$ cat config.mk
export PLATFORM = asap7
export DESIGN_NAME = fifo_read_ctrl
export DESIGN_NICKNAME = d
export VERILOG_FILES = /design/src/rtl/fifo_pkg.sv /design/src/rtl/rd_gap_timer.sv /design/src/rtl/fifo_read_ctrl.sv
export SDC_FILE = /design/constraint.sdc
export NUM_CORES = 1
export LEC_CHECK = 0
export BUFFER_PORTS_ARGS = -buffer_cell BUFx4_ASAP7_75t_R
export CAP_MARGIN = 20
export CORE_UTILIZATION = 45
export CORNER = TC
export CTS_CLUSTER_SIZE = 28
export DETAILED_ROUTE_END_ITERATION = 10
export PLACE_DENSITY = 0.71
export REMOVE_ABC_BUFFERS = 1
export SLEW_MARGIN = 30
export SYNTH_ARGS = -nofsm -noshare
export SYNTH_HDL_FRONTEND = slang
export SYNTH_SLANG_ARGS = --single-unit
$ cat constraint.sdc
# times in ps, capacitances in fF
create_clock -name rd_clk -period 215 [get_ports rd_clk]
set_input_delay 43 -clock rd_clk [delete_from_list [all_inputs] [get_ports rd_clk]]
set_output_delay 43 -clock rd_clk [all_outputs]
set_load 10 [all_outputs]
$ cat src/rtl/fifo_pkg.sv
`default_nettype none
// ============================================================================
// Package     : fifo_pkg
// Description : Shared definitions for the FIFO, its writer and its read
//               controller: default sizing constants, counter widths and the
//               read-controller state encoding.
// Revision    : 1.0 - initial release
// ============================================================================
package fifo_pkg;

  localparam int DEF_DATA_WIDTH  = 8;
  localparam int DEF_BURST_LEN   = 16;
  localparam int DEF_IDLE_CYCLES = 2;

  // word_count output width (covers BURST_LEN up to 1023)
  localparam int WORD_CNT_W = 10;
  // inter-read gap counter width (covers IDLE_CYCLES up to 15)
  localparam int GAP_CNT_W  = 4;

  typedef enum logic [2:0] {
    ST_IDLE = 3'd0,
    ST_REQ  = 3'd1,
    ST_CAPT = 3'd2,
    ST_HOLD = 3'd3,
    ST_GAP  = 3'd4
  } rd_state_e;

endpackage
`default_nettype wire

$ cat src/rtl/rd_gap_timer.sv
`default_nettype none
// ============================================================================
// Module      : rd_gap_timer
// Description : Loadable down-counter that times the idle gap between two
//               FIFO reads. done is high on the last cycle of the gap, so a
//               load value of N keeps the controller in GAP for N cycles.
// Ports       : clk        - clock, rising edge
//               rst        - asynchronous active-high reset
//               load       - load load_value into the counter
//               load_value - gap length in cycles
//               enable     - count down (controller is in GAP)
//               done       - gap expires this cycle
// Revision    : 1.0 - initial release
// ============================================================================
module rd_gap_timer
  import fifo_pkg::*;
#(
  parameter int WIDTH = GAP_CNT_W
) (
  input  logic             clk,
  input  logic             rst,
  input  logic             load,
  input  logic [WIDTH-1:0] load_value,
  input  logic             enable,
  output logic             done
);

  logic [WIDTH-1:0] count;

  always_ff @(posedge clk or posedge rst) begin
    if (rst) begin
      count <= '0;
    end else if (load) begin
      count <= load_value;
    end else if (enable && (count != '0)) begin
      count <= count - 1'b1;
    end
  end

  // A zero count also reads as done so the controller can never stick in GAP.
  assign done = (count == '0) || (count == WIDTH'(1));

endmodule
`default_nettype wire

$ cat src/rtl/fifo_read_ctrl.sv
`default_nettype none
// ============================================================================
// Module      : fifo_read_ctrl
// Description : Drains one burst of BURST_LEN words from a FIFO per start
//               command, one word in flight at a time, with IDLE_CYCLES idle
//               cycles between consecutive reads and a valid/ready output.
// Ports       : rd_clk     - read-domain clock, rising edge
//               rd_rst     - asynchronous active-high reset
//               start      - one-cycle burst request, sampled only in IDLE
//               fifo_empty - FIFO empty flag
//               fifo_data  - FIFO read data, valid the cycle after fifo_read
//               fifo_read  - FIFO read strobe
//               out_data   - registered output word
//               out_valid  - out_data holds an unconsumed word
//               out_ready  - downstream accepts the word
//               busy       - burst in progress
//               done       - one-cycle pulse after the final handshake
//               word_count - words accepted in the current burst
// Revision    : 1.0 - initial release
// ============================================================================
module fifo_read_ctrl
  import fifo_pkg::*;
#(
  parameter int DATA_WIDTH  = DEF_DATA_WIDTH,
  parameter int BURST_LEN   = DEF_BURST_LEN,
  parameter int IDLE_CYCLES = DEF_IDLE_CYCLES
) (
  input  logic                  rd_clk,
  input  logic                  rd_rst,
  input  logic                  start,
  input  logic                  fifo_empty,
  input  logic [DATA_WIDTH-1:0] fifo_data,
  output logic                  fifo_read,
  output logic [DATA_WIDTH-1:0] out_data,
  output logic                  out_valid,
  input  logic                  out_ready,
  output logic                  busy,
  output logic                  done,
  output logic [WORD_CNT_W-1:0] word_count
);

  localparam logic [WORD_CNT_W-1:0] LAST_COUNT = WORD_CNT_W'(BURST_LEN - 1);
  localparam logic [GAP_CNT_W-1:0]  GAP_LOAD   = GAP_CNT_W'(IDLE_CYCLES);
  localparam logic                  HAS_GAP    = (IDLE_CYCLES > 0);

  rd_state_e state;
  logic      handshake;
  logic      last_word;
  logic      gap_load;
  logic      gap_done;

  // Reading only from REQ keeps at most one word in flight; an empty flag
  // seen in any other state is simply irrelevant.
  assign fifo_read = (state == ST_REQ) && !fifo_empty;
  assign handshake = (state == ST_HOLD) && out_valid && out_ready;
  assign last_word = (word_count == LAST_COUNT);
  assign gap_load  = handshake && !last_word && HAS_GAP;

  rd_gap_timer #(
    .WIDTH(GAP_CNT_W)
  ) u_gap_timer (
    .clk       (rd_clk),
    .rst       (rd_rst),
    .load      (gap_load),
    .load_value(GAP_LOAD),
    .enable    (state == ST_GAP),
    .done      (gap_done)
  );

  always_ff @(posedge rd_clk or posedge rd_rst) begin
    if (rd_rst) begin
      state      <= ST_IDLE;
      out_data   <= '0;
      out_valid  <= 1'b0;
      busy       <= 1'b0;
      done       <= 1'b0;
      word_count <= '0;
    end else begin
      done <= 1'b0;
      case (state)
        ST_IDLE: begin
          // word_count keeps the previous burst's total until a new start.
          if (start) begin
            state      <= ST_REQ;
            word_count <= '0;
            busy       <= 1'b1;
          end
        end
        ST_REQ: begin
          if (!fifo_empty) begin
            state <= ST_CAPT;
          end
        end
        ST_CAPT: begin
          out_data  <= fifo_data;
          out_valid <= 1'b1;
          state     <= ST_HOLD;
        end
        ST_HOLD: begin
          if (handshake) begin
            out_valid  <= 1'b0;
            word_count <= word_count + 1'b1;
            if (last_word) begin
              done  <= 1'b1;
              busy  <= 1'b0;
              state <= ST_IDLE;
            end else if (HAS_GAP) begin
              state <= ST_GAP;
            end else begin
              state <= ST_REQ;
            end
          end
        end
        ST_GAP: begin
          if (gap_done) begin
            state <= ST_REQ;
          end
        end
        default: begin
          state <= ST_IDLE;
        end
      endcase
    end
  end

endmodule
`default_nettype wire

Yosys cells after proc, flatten, opt, wreduce, memory -nomap -nowiden
Index checks and enable logic that the tools add are counted.
W data, S select, Z words.
{"block": "op_classes", "eq_ne": 11, "n_reduce_logical": 18, "n_mux": 20, "add_sub_neg": 2}
{"op": "$mux W10", "n": 2}
{"op": "$pmux W10 S2", "n": 1}
{"op": "$mux W3", "n": 5}
{"op": "$pmux W3 S5", "n": 1}
{"op": "$add A10 B1 Y10 const B", "n": 1}
{"op": "$eq A10 B4 Y1 const B", "n": 1}
{"op": "$ne A2 B2 Y1 const B", "n": 5}
{"op": "$mux W4", "n": 2}
{"op": "$reduce_and A4 Y1", "n": 2}
{"op": "$mux W1", "n": 7}
{"op": "$eq A3 B2 Y1 const B", "n": 2}
{"op": "$reduce_bool A2 Y1", "n": 3}
{"op": "$logic_and A1 B1 Y1", "n": 5}
{"op": "$eq A4 B1 Y1 const B", "n": 1}
{"op": "$logic_not A4 Y1", "n": 1}
{"op": "$pmux W1 S2", "n": 2}
{"op": "$reduce_bool A4 Y1", "n": 1}
{"op": "$sub A4 B1 Y4 const B", "n": 1}
{"op": "$eq A3 B1 Y1 const B", "n": 1}
{"op": "$eq A3 B3 Y1 const B", "n": 1}
{"op": "$logic_not A3 Y1", "n": 1}
{"op": "$reduce_and A3 Y1", "n": 1}
{"op": "$logic_not A1 Y1", "n": 2}
{"op": "$reduce_and A2 Y1", "n": 1}
{"op": "$logic_or A1 B1 Y1", "n": 1}
{"block": "word_totals", "regBits": 28, "wordCells": 58}

Longest topological paths before layout
Gate-level depths: netlist of run 1.
{"block": "logic_depth", "depth_word": 5, "depth_mapped": 7}

Hierarchy
Synthesis of run 1 repeated with hierarchy kept, for this count alone.
{"block": "hier_totals", "cells_unflattened": 178, "area_unflattened_um2": 24.174}
{"module": "fifo_read_ctrl", "instances": 1, "cells_per_inst": 154, "area_each_um2": 20.645}
{"module": "rd_gap_timer", "instances": 1, "cells_per_inst": 24, "area_each_um2": 3.528}

Worst setup path after synthesis of run 1
Ideal clock, no wire load.
{"block": "synth_timing", "kind": "flip-flop to flip-flop", "from": "register out_valid", "to": "register state[2]", "slack_ps": -53.9, "setup_time_ps": 18.5, "synth_period_minus_slack_ps": 268.9, "stages_incl_launch_ff": 5, "arrival_time_ps": 250.3, "cell_sequence": "DFFASRHQNx1 -> INVx1 -> AND5x1 -> AND2x4 -> OR2x6"}
{"block": "synth_between", "elab_chain_len": 4}
{"item": "start, declared", "line_no": "fifo_read_ctrl.sv:35", "text": "output logic out_valid,"}
{"item": "start signal, assigned", "line_no": "fifo_read_ctrl.sv:74", "text": "out_valid <= 1'b0;"}
{"item": "start signal, assigned", "line_no": "fifo_read_ctrl.sv:96", "text": "out_valid <= 1'b1;"}
{"item": "start signal, assigned", "line_no": "fifo_read_ctrl.sv:101", "text": "out_valid <= 1'b0;"}
{"item": "$logic_and A1 B1 Y1 (2 in a row)", "line_no": "fifo_read_ctrl.sv:55", "text": "assign handshake = (state == ST_HOLD) && out_valid && out_ready;"}
{"item": "$ne A2 B2 Y1 (no source line)"}
{"item": "$reduce_and A4 Y1 (no source line)"}
{"item": "end signal, assigned", "line_no": "fifo_read_ctrl.sv:72", "text": "state <= ST_IDLE;"}
{"item": "end signal, assigned", "line_no": "fifo_read_ctrl.sv:84", "text": "state <= ST_REQ;"}
{"item": "end signal, assigned", "line_no": "fifo_read_ctrl.sv:91", "text": "state <= ST_CAPT;"}
{"item": "end, declared", "line_no": "fifo_read_ctrl.sv:46", "text": "rd_state_e state;"}
No other way between the ends.
A chain may end at the register's enable or synchronous reset.

Worst setup path after layout of run 1
{"block": "layout_timing", "from": "register state[0]", "to": "output port fifo_read"}
{"block": "layout_between", "elab_chain_len": 2}
{"item": "$eq A3 B1 Y1", "line_no": "fifo_read_ctrl.sv:54", "text": "assign fifo_read = (state == ST_REQ) && !fifo_empty;"}
{"item": "$logic_and A1 B1 Y1", "line_no": "fifo_read_ctrl.sv:54"}
{"item": "end, declared", "line_no": "fifo_read_ctrl.sv:33", "text": "output logic fifo_read,"}
No other way between the ends.

==> results.md, run 1 <==
- Reg2reg end: word_count[3]
- CP Capture Type: output pin
- Final worst path period share: 123.7%
- Slowest Stage Delay on Critical Path: 69 ps
- Synth top area share: 45.90%
- CP arrival: 223 ps
- Yosys reg bits: 28
- Core area: 50.04 um^2
- Die X: 9.168 um
- CTS tree: done
- Top achievable clock speed: between 3000 and 4000 MHz
- Die area: 84.05 um^2
- Final Instance Area: 38.13 um^2
- Clock transition at path regs: about 48 ps
- N_diodes: 0
- Total track usage: 7.304%
- DR vias: 2004
- Routed WL: 544 um
- Reg2Reg Setup Slack: -43 ps
- Starting Density: 46.21%
- Largest net degree at the start of global routing: 29
- Slew @ Worst Pin: roughly 85 ps
- DRT Pass-1 Iters: 2
- Routed WL per cell: 1.559 um
- R2r startpoint: state[0]
- TritonCTS buffer count: 3
- Top post-synthesis cells by area: DFFASRHQNx1 46%, INVx1 5.5%, OA21x2 5.3%, AND3x1 4.5%, NAND2x1 4.2%
- Setup violators final: 37
- Fraction of layout cells with a size suffix above 1: 54.55%
- Pwr dens: 27980 mW/mm^2
- Ys Warns: 1
- Slowest stage cell on the critical path: DFFASRHQNx1
- Most used cell, CP: BUFx6f
- Failing checks: negative setup slack
- Syn Area/Cell: 0.1401 um^2
- Delay-heaviest family, CP: buffers and inverters
- # fillers: 225
- WP buf/inv: 4
- Status: finished with violations
- Max Fanout on Critical Path: 2
- Asr flop ratio synth: 100.0%
- Area occupied by multi-input gates: 11.07 um^2
- Via-to-Cell Ratio: 5.742
- Hold-fix buffers, CTS: 0
- Net count, final: ~310
- Area grow syn2layout: 64.88%
- Post-synthesis sequential area ratio: 45.90%
- H-tree Lvls: 1
- Top cells by count, synth: 29 x INVx1, 28 x DFFASRHQNx1, 12 x AND3x1, 12 x OA21x2, 11 x NAND2x1
- Vias in the first global route: approximately 1900
- Gate Count Post-Synth: between 150 and 200
- Critical path type: flop to output pin
- Placement Setup Slack: -21.80 ps
- Post-synthesis instance area: roughly 23 um^2
- Sequential Area: 10.61 um^2
- Fin cells: 349
- Fin worst setup slack: -50.89 ps
- Worst hold-check path type: primary input to flop
- Grt total ovfl: 0
- Setup TNS: -869.1 ps
- Leak: 0.03812 uW
- Post-DP Area: approximately 32 um^2
- Clk root buf: BUFx2
- Residual DRC: 0
- RSZ-0062 raised after global routing: true
- Crit. path cell count: 5
- Post-DP HPWL: about 350 um
- Drt first-iter violations: 16
- Worst-case clock buffer depth: 2
- Clock Sinks: 28
- Worst R2R Path Depth: 7
- Placed insts: slightly above 300
- Max-slew violation count: 0
- GPL Wtd Cong: 0.5206
- Final Hold Fails: 0
- Count of different cell masters after synthesis: 31
- Ports: 35
- Setup Skew: slightly below 7 ps
- WP data required: 172 ps
- VDD IR-drop max: 7393 uV
- Worst-Skew Late Latency: 53 ps
- CP Launch Type: flop
- Most common cell in the netlist: INVx1
- Critical path origin: state[0]
- Max_cap viols: 0
- Slew HR: 73.50%
- Tmin final: 265.9 ps
- Largest area contributor in the netlist: DFFASRHQNx1
- Routed Antenna Nets: 0
- Die height: 9.168 um
- Top_reg_cell synth: DFFASRHQNx1
- Port bufs: 34
- FP Rows: 26
- First-pass GRT wire length: 818 um
- Ordered list of cells on the worst path: BUFx6f -> INVx4 -> BUFx6f -> AND4x1 -> BUFx6f
- Setup crit end: fifo_read
- Finished Core Util: 76.19%
[registers in the layout (all words and copies together) (netlist names)]
register,count
out_valid,1
word_count,10
done,1
busy,1
state,3
out_data,8
u_gap_timer.count,4
[placed cells by master, fill, tap and decap left out, types with 2 or more instances in the layout]
master       Yosys  routed
TIEHIx1          1      28
INVx3            0       3
INVx2            2       7
OR3x1            8       8
OR4x1            7       7
NAND2x2          0       5
AO21x1           8       8
OR2x2            2       2
BUFx2            2       4
AND3x1          12      12
NAND2x1         11       6
NOR2x1           6       5
AO31x2           2       2
AND5x1           3       2
BUFx4            0      13
OA21x2          12      12
BUFx4f           1       6
BUFx6f           0      29
XNOR2x2          2       2
AND2x4           1       2
BUFx3            4      58
NOR2x2           2       3
AND2x2           4       3
AND4x1           3       3
INVx1           29      19
DFFASRHQNx1     28      28
OR5x1            4       4
OAI21x1          3       3
OR2x6            2       2
[through the flow]
stage | power [uW] | hold WS, ps
6_report | 1067 | 12.47
5_1_grt | 1098 | 8.386
4_1_cts | 977.5 | 10.82
3_5_place_dp | 792.5 | 57.10
3_3_place_gp | 790.0 | 56.72
2_1_floorplan | 606.2 | 53.67
[worst min-delay path by stage]
stage,startpoint,to,cells after the start
floorplan,fifo_data[0],out_data[0],1
global placement,busy,busy,1
detailed placement,busy,busy,1
CTS,fifo_data[0],out_data[0],2
global route,fifo_data[0],out_data[0],2
finish,fifo_data[7],out_data[7],2
[cell families after synthesis]
kind of cell | share of synthesized area [%]
simple gates | 29.57
flops | 45.90
compound gates | 14.31
other cells | 0.1892
xor+xnor | 1.387
buf+inv | 8.638
[report_power, final]
group / internal (uW) / switching [uW]
registers: 197 / 28.1
logic: 394 / 372
clock network: 30.1 / 44.4
total: 622 / 445
[area by class of cell]
cell class,count,area share [%]
tie cells,28,3.212
inverters,31,4.321
well taps,52,3.977
flip-flops and latches,28,27.84
clock buffers,4,1.033
repair buffers,108,30.59
multi-input cells,98,29.02
[layer usage]
| metal | vias up | wire length [um] | track usage (%) |
|---|---|---|---|
| M7 | - | 0 | 0 |
| M4 | 23 | 53 | 1.628 |
| M3 | 131 | 274 | 14.64 |
| M2 | 1062 | 197 | 17.02 |
| M5 | 0 | 18 | 2.152 |
| M6 | 0 | 0 | 0 |
| M1 | 788 | - | - |
[repair_timing]
item	in CTS	in global routing
resized for setup	51	30
setup buffers	29	13
setup endpoints to repair	46	48
pin swaps	15	18
gates cloned	0	2
Note: power is estimated with default switching activity, not from simulation.
==> inputs of run 2 (changes only) <==
--- a/config.mk
+++ b/config.mk
@@ -9,2 +9,3 @@
 export CAP_MARGIN = 20
+export CORE_ASPECT_RATIO = 1.4
 export CORE_UTILIZATION = 45
@@ -13,3 +14,3 @@
 export DETAILED_ROUTE_END_ITERATION = 10
-export PLACE_DENSITY = 0.71
+export PLACE_DENSITY = 0.68
 export REMOVE_ABC_BUFFERS = 1
==> constraint.sdc (replaced) <==
# times in ps, capacitances in fF
create_clock -name rd_clk -period 305 [get_ports rd_clk]
set_input_delay 30.5 -clock rd_clk [delete_from_list [all_inputs] [get_ports rd_clk]]
set_output_delay 30.5 -clock rd_clk [all_outputs]
set_load 10 [all_outputs]
==> results.md, run 2 (synthesis results as in run 1) <==
- Status: complete, no violations
- Setup TNS: 0 ps
- Grt peak-use layer: M3
- DR vias: 1749
- Net count, final: roughly 250
- First-pass GRT wire length: about 770 um
- Delay-heaviest family, CP: flip-flops
- M3 usage: 15.51%
- Largest register FFs: 10
- Setup Skew: 5.836 ps
- Placed insts: 285
- Routed WL: 455 um
- Clock transition at path regs: between 40 and 50 ps
- N_diodes: 0
- WP data required: 275 ps
- Routed WL per cell: roughly 1.5 um
- Top achievable clock speed: 3457 MHz
- Sequential Area: 10.61 um^2
- DRT Pass-1 Iters: 2
- Via-to-Cell Ratio: between 5 and 6
- GR Util M2: 13.97%
- Fin cells: 297
- Register bank with the most flops: word_count
- Resized cells post-CTS: 0
- Slowest Stage Delay on Critical Path: 101 ps
- Ports: 35
- Commonest non-fill, non-tap cells in the layout: 34 x BUFx4, 29 x INVx1, 28 x DFFASRHQNx1, 28 x TIEHIx1
- Ordered list of cells on the worst path: INVx2 -> AND4x1 -> BUFx4
- Slew HR: 62.56%
- Clock Sinks: 28
- Tot Pwr: 545.7 uW
- Drt first-iter violations: 23
- Slew @ Worst Pin: 119.8 ps
- Die X: 8.058 um
- Tmin final: between 200 and 300 ps
- Starting Density: 46.09%
- Max_cap viols: 0
- Max-slew violation count: 0
- Die height: 10.48 um
- Worst hold-check path type: primary input to asynchronous set/reset pin
- H-tree Lvls: 1
- GPL Wtd Cong: 0.4906
- Biggest regs: word_count: 10 flops, out_data: 8 flops, u_gap_timer.count: 4 flops
- Port bufs: 34
- Fraction of layout cells with a size suffix above 1: a little over a third
- CP arrival: 259 ps
- Post-DP HPWL: 362.9 um
- Largest net degree at the start of global routing: 18
- TritonCTS buffer count: 3
- Final worst path period share: 94.85%
- Max Fanout on Critical Path: 9
- Setup violators final: 0
- Commonest non-fill, non-tap cell in the layout: BUFx4
- Critical path type: flop to output pin
- M4 GRT Util: 1.498%
- Area occupied by multi-input gates: 10.47 um^2
- Fin worst setup slack: 15.69 ps
- WP buf/inv: 2
- Residual DRC: 0
- CTS tree: done
- CP Capture Type: output pin
- Die area: 84.46 um^2
- Placement Setup Slack: 34.73 ps
- RSZ-0062 raised after global routing: false
- CP Launch Type: flop
- # fillers: 272
- Pwr dens: 18070 mW/mm^2
- Area grow syn2layout: 30.58%
- Total track usage: under 10%
- Worst-Skew Late Latency: between 50 and 60 ps
- Routed Antenna Nets: 0
- Clk root buf: BUFx2
- Final Hold Fails: 0
- Leak: ~0.022 uW
- Vias in the first global route: 1717
- Core area: 50.17 um^2
- Grt total ovfl: 0
- Slowest stage cell on the critical path: DFFASRHQNx1
- Worst-case clock buffer depth: 2
- VDD IR-drop max: 3491 uV
- FP Rows: 31
## run 2: changes by cell type in the layout (fill, tap and decap cells not counted), sizes merged
cell	previous run	this run
BUF	112	49
INV	31	32
## run 2: metal layers
| metal | vias to the layer above | wire [um] |
|---|---|---|
| M4 | 20 | 31 |
| M6 | 0 | 0 |
| M5 | 0 | 17 |
| M1 | 664 | - |
| M7 | - | 0 |
| M3 | 97 | 246 |
| M2 | 968 | 158 |
## run 2: final cells by class
type	instances	area share, %
timing repair buffer	46	14.58
clock inverter	1	0.2414
inverter	31	4.587
tie	28	4.056
tap	62	5.987
sequential	28	35.15
multi-input combinational	98	34.67
clock buffer	3	0.7243
## run 2: path summary, 6_finish.rpt
path	from	end	slack, ps	cells after the start
min	rd_rst	out_data[4]	5	2
max	state[0]	fifo_read	16	3
max reg2reg	state[0]	word_count[6]	25	4
max in group asynchronous	rd_rst	word_count[3]	216	3
min in group rd_clk	out_ready	out_valid	13	3
min reg2reg	busy	busy	56	1
## run 2: where the power goes
group | internal [uW] | switching, uW
Clock | 11.7 | 32.5
Combinational | 133 | 191
Sequential | 139 | 38.2
## run 2: through the flow
stage	util [%]	instance area [um^2]	hold WS (ps)
floorplan	-	23.69	41.17
global placement	58.44	29.32	57.79
detailed placement	58.44	29.32	57.28
CTS	60.19	30.20	3.817
global route	60.19	30.20	4.138
finish	60.19	30.20	4.866
## run 2: repair_timing
| item | in CTS | in global routing |
|---|---|---|
| setup buffers | 0 | 0 |
| hold buffers | 8 | 0 |
| hold endpoints to repair | 8 | 0 |
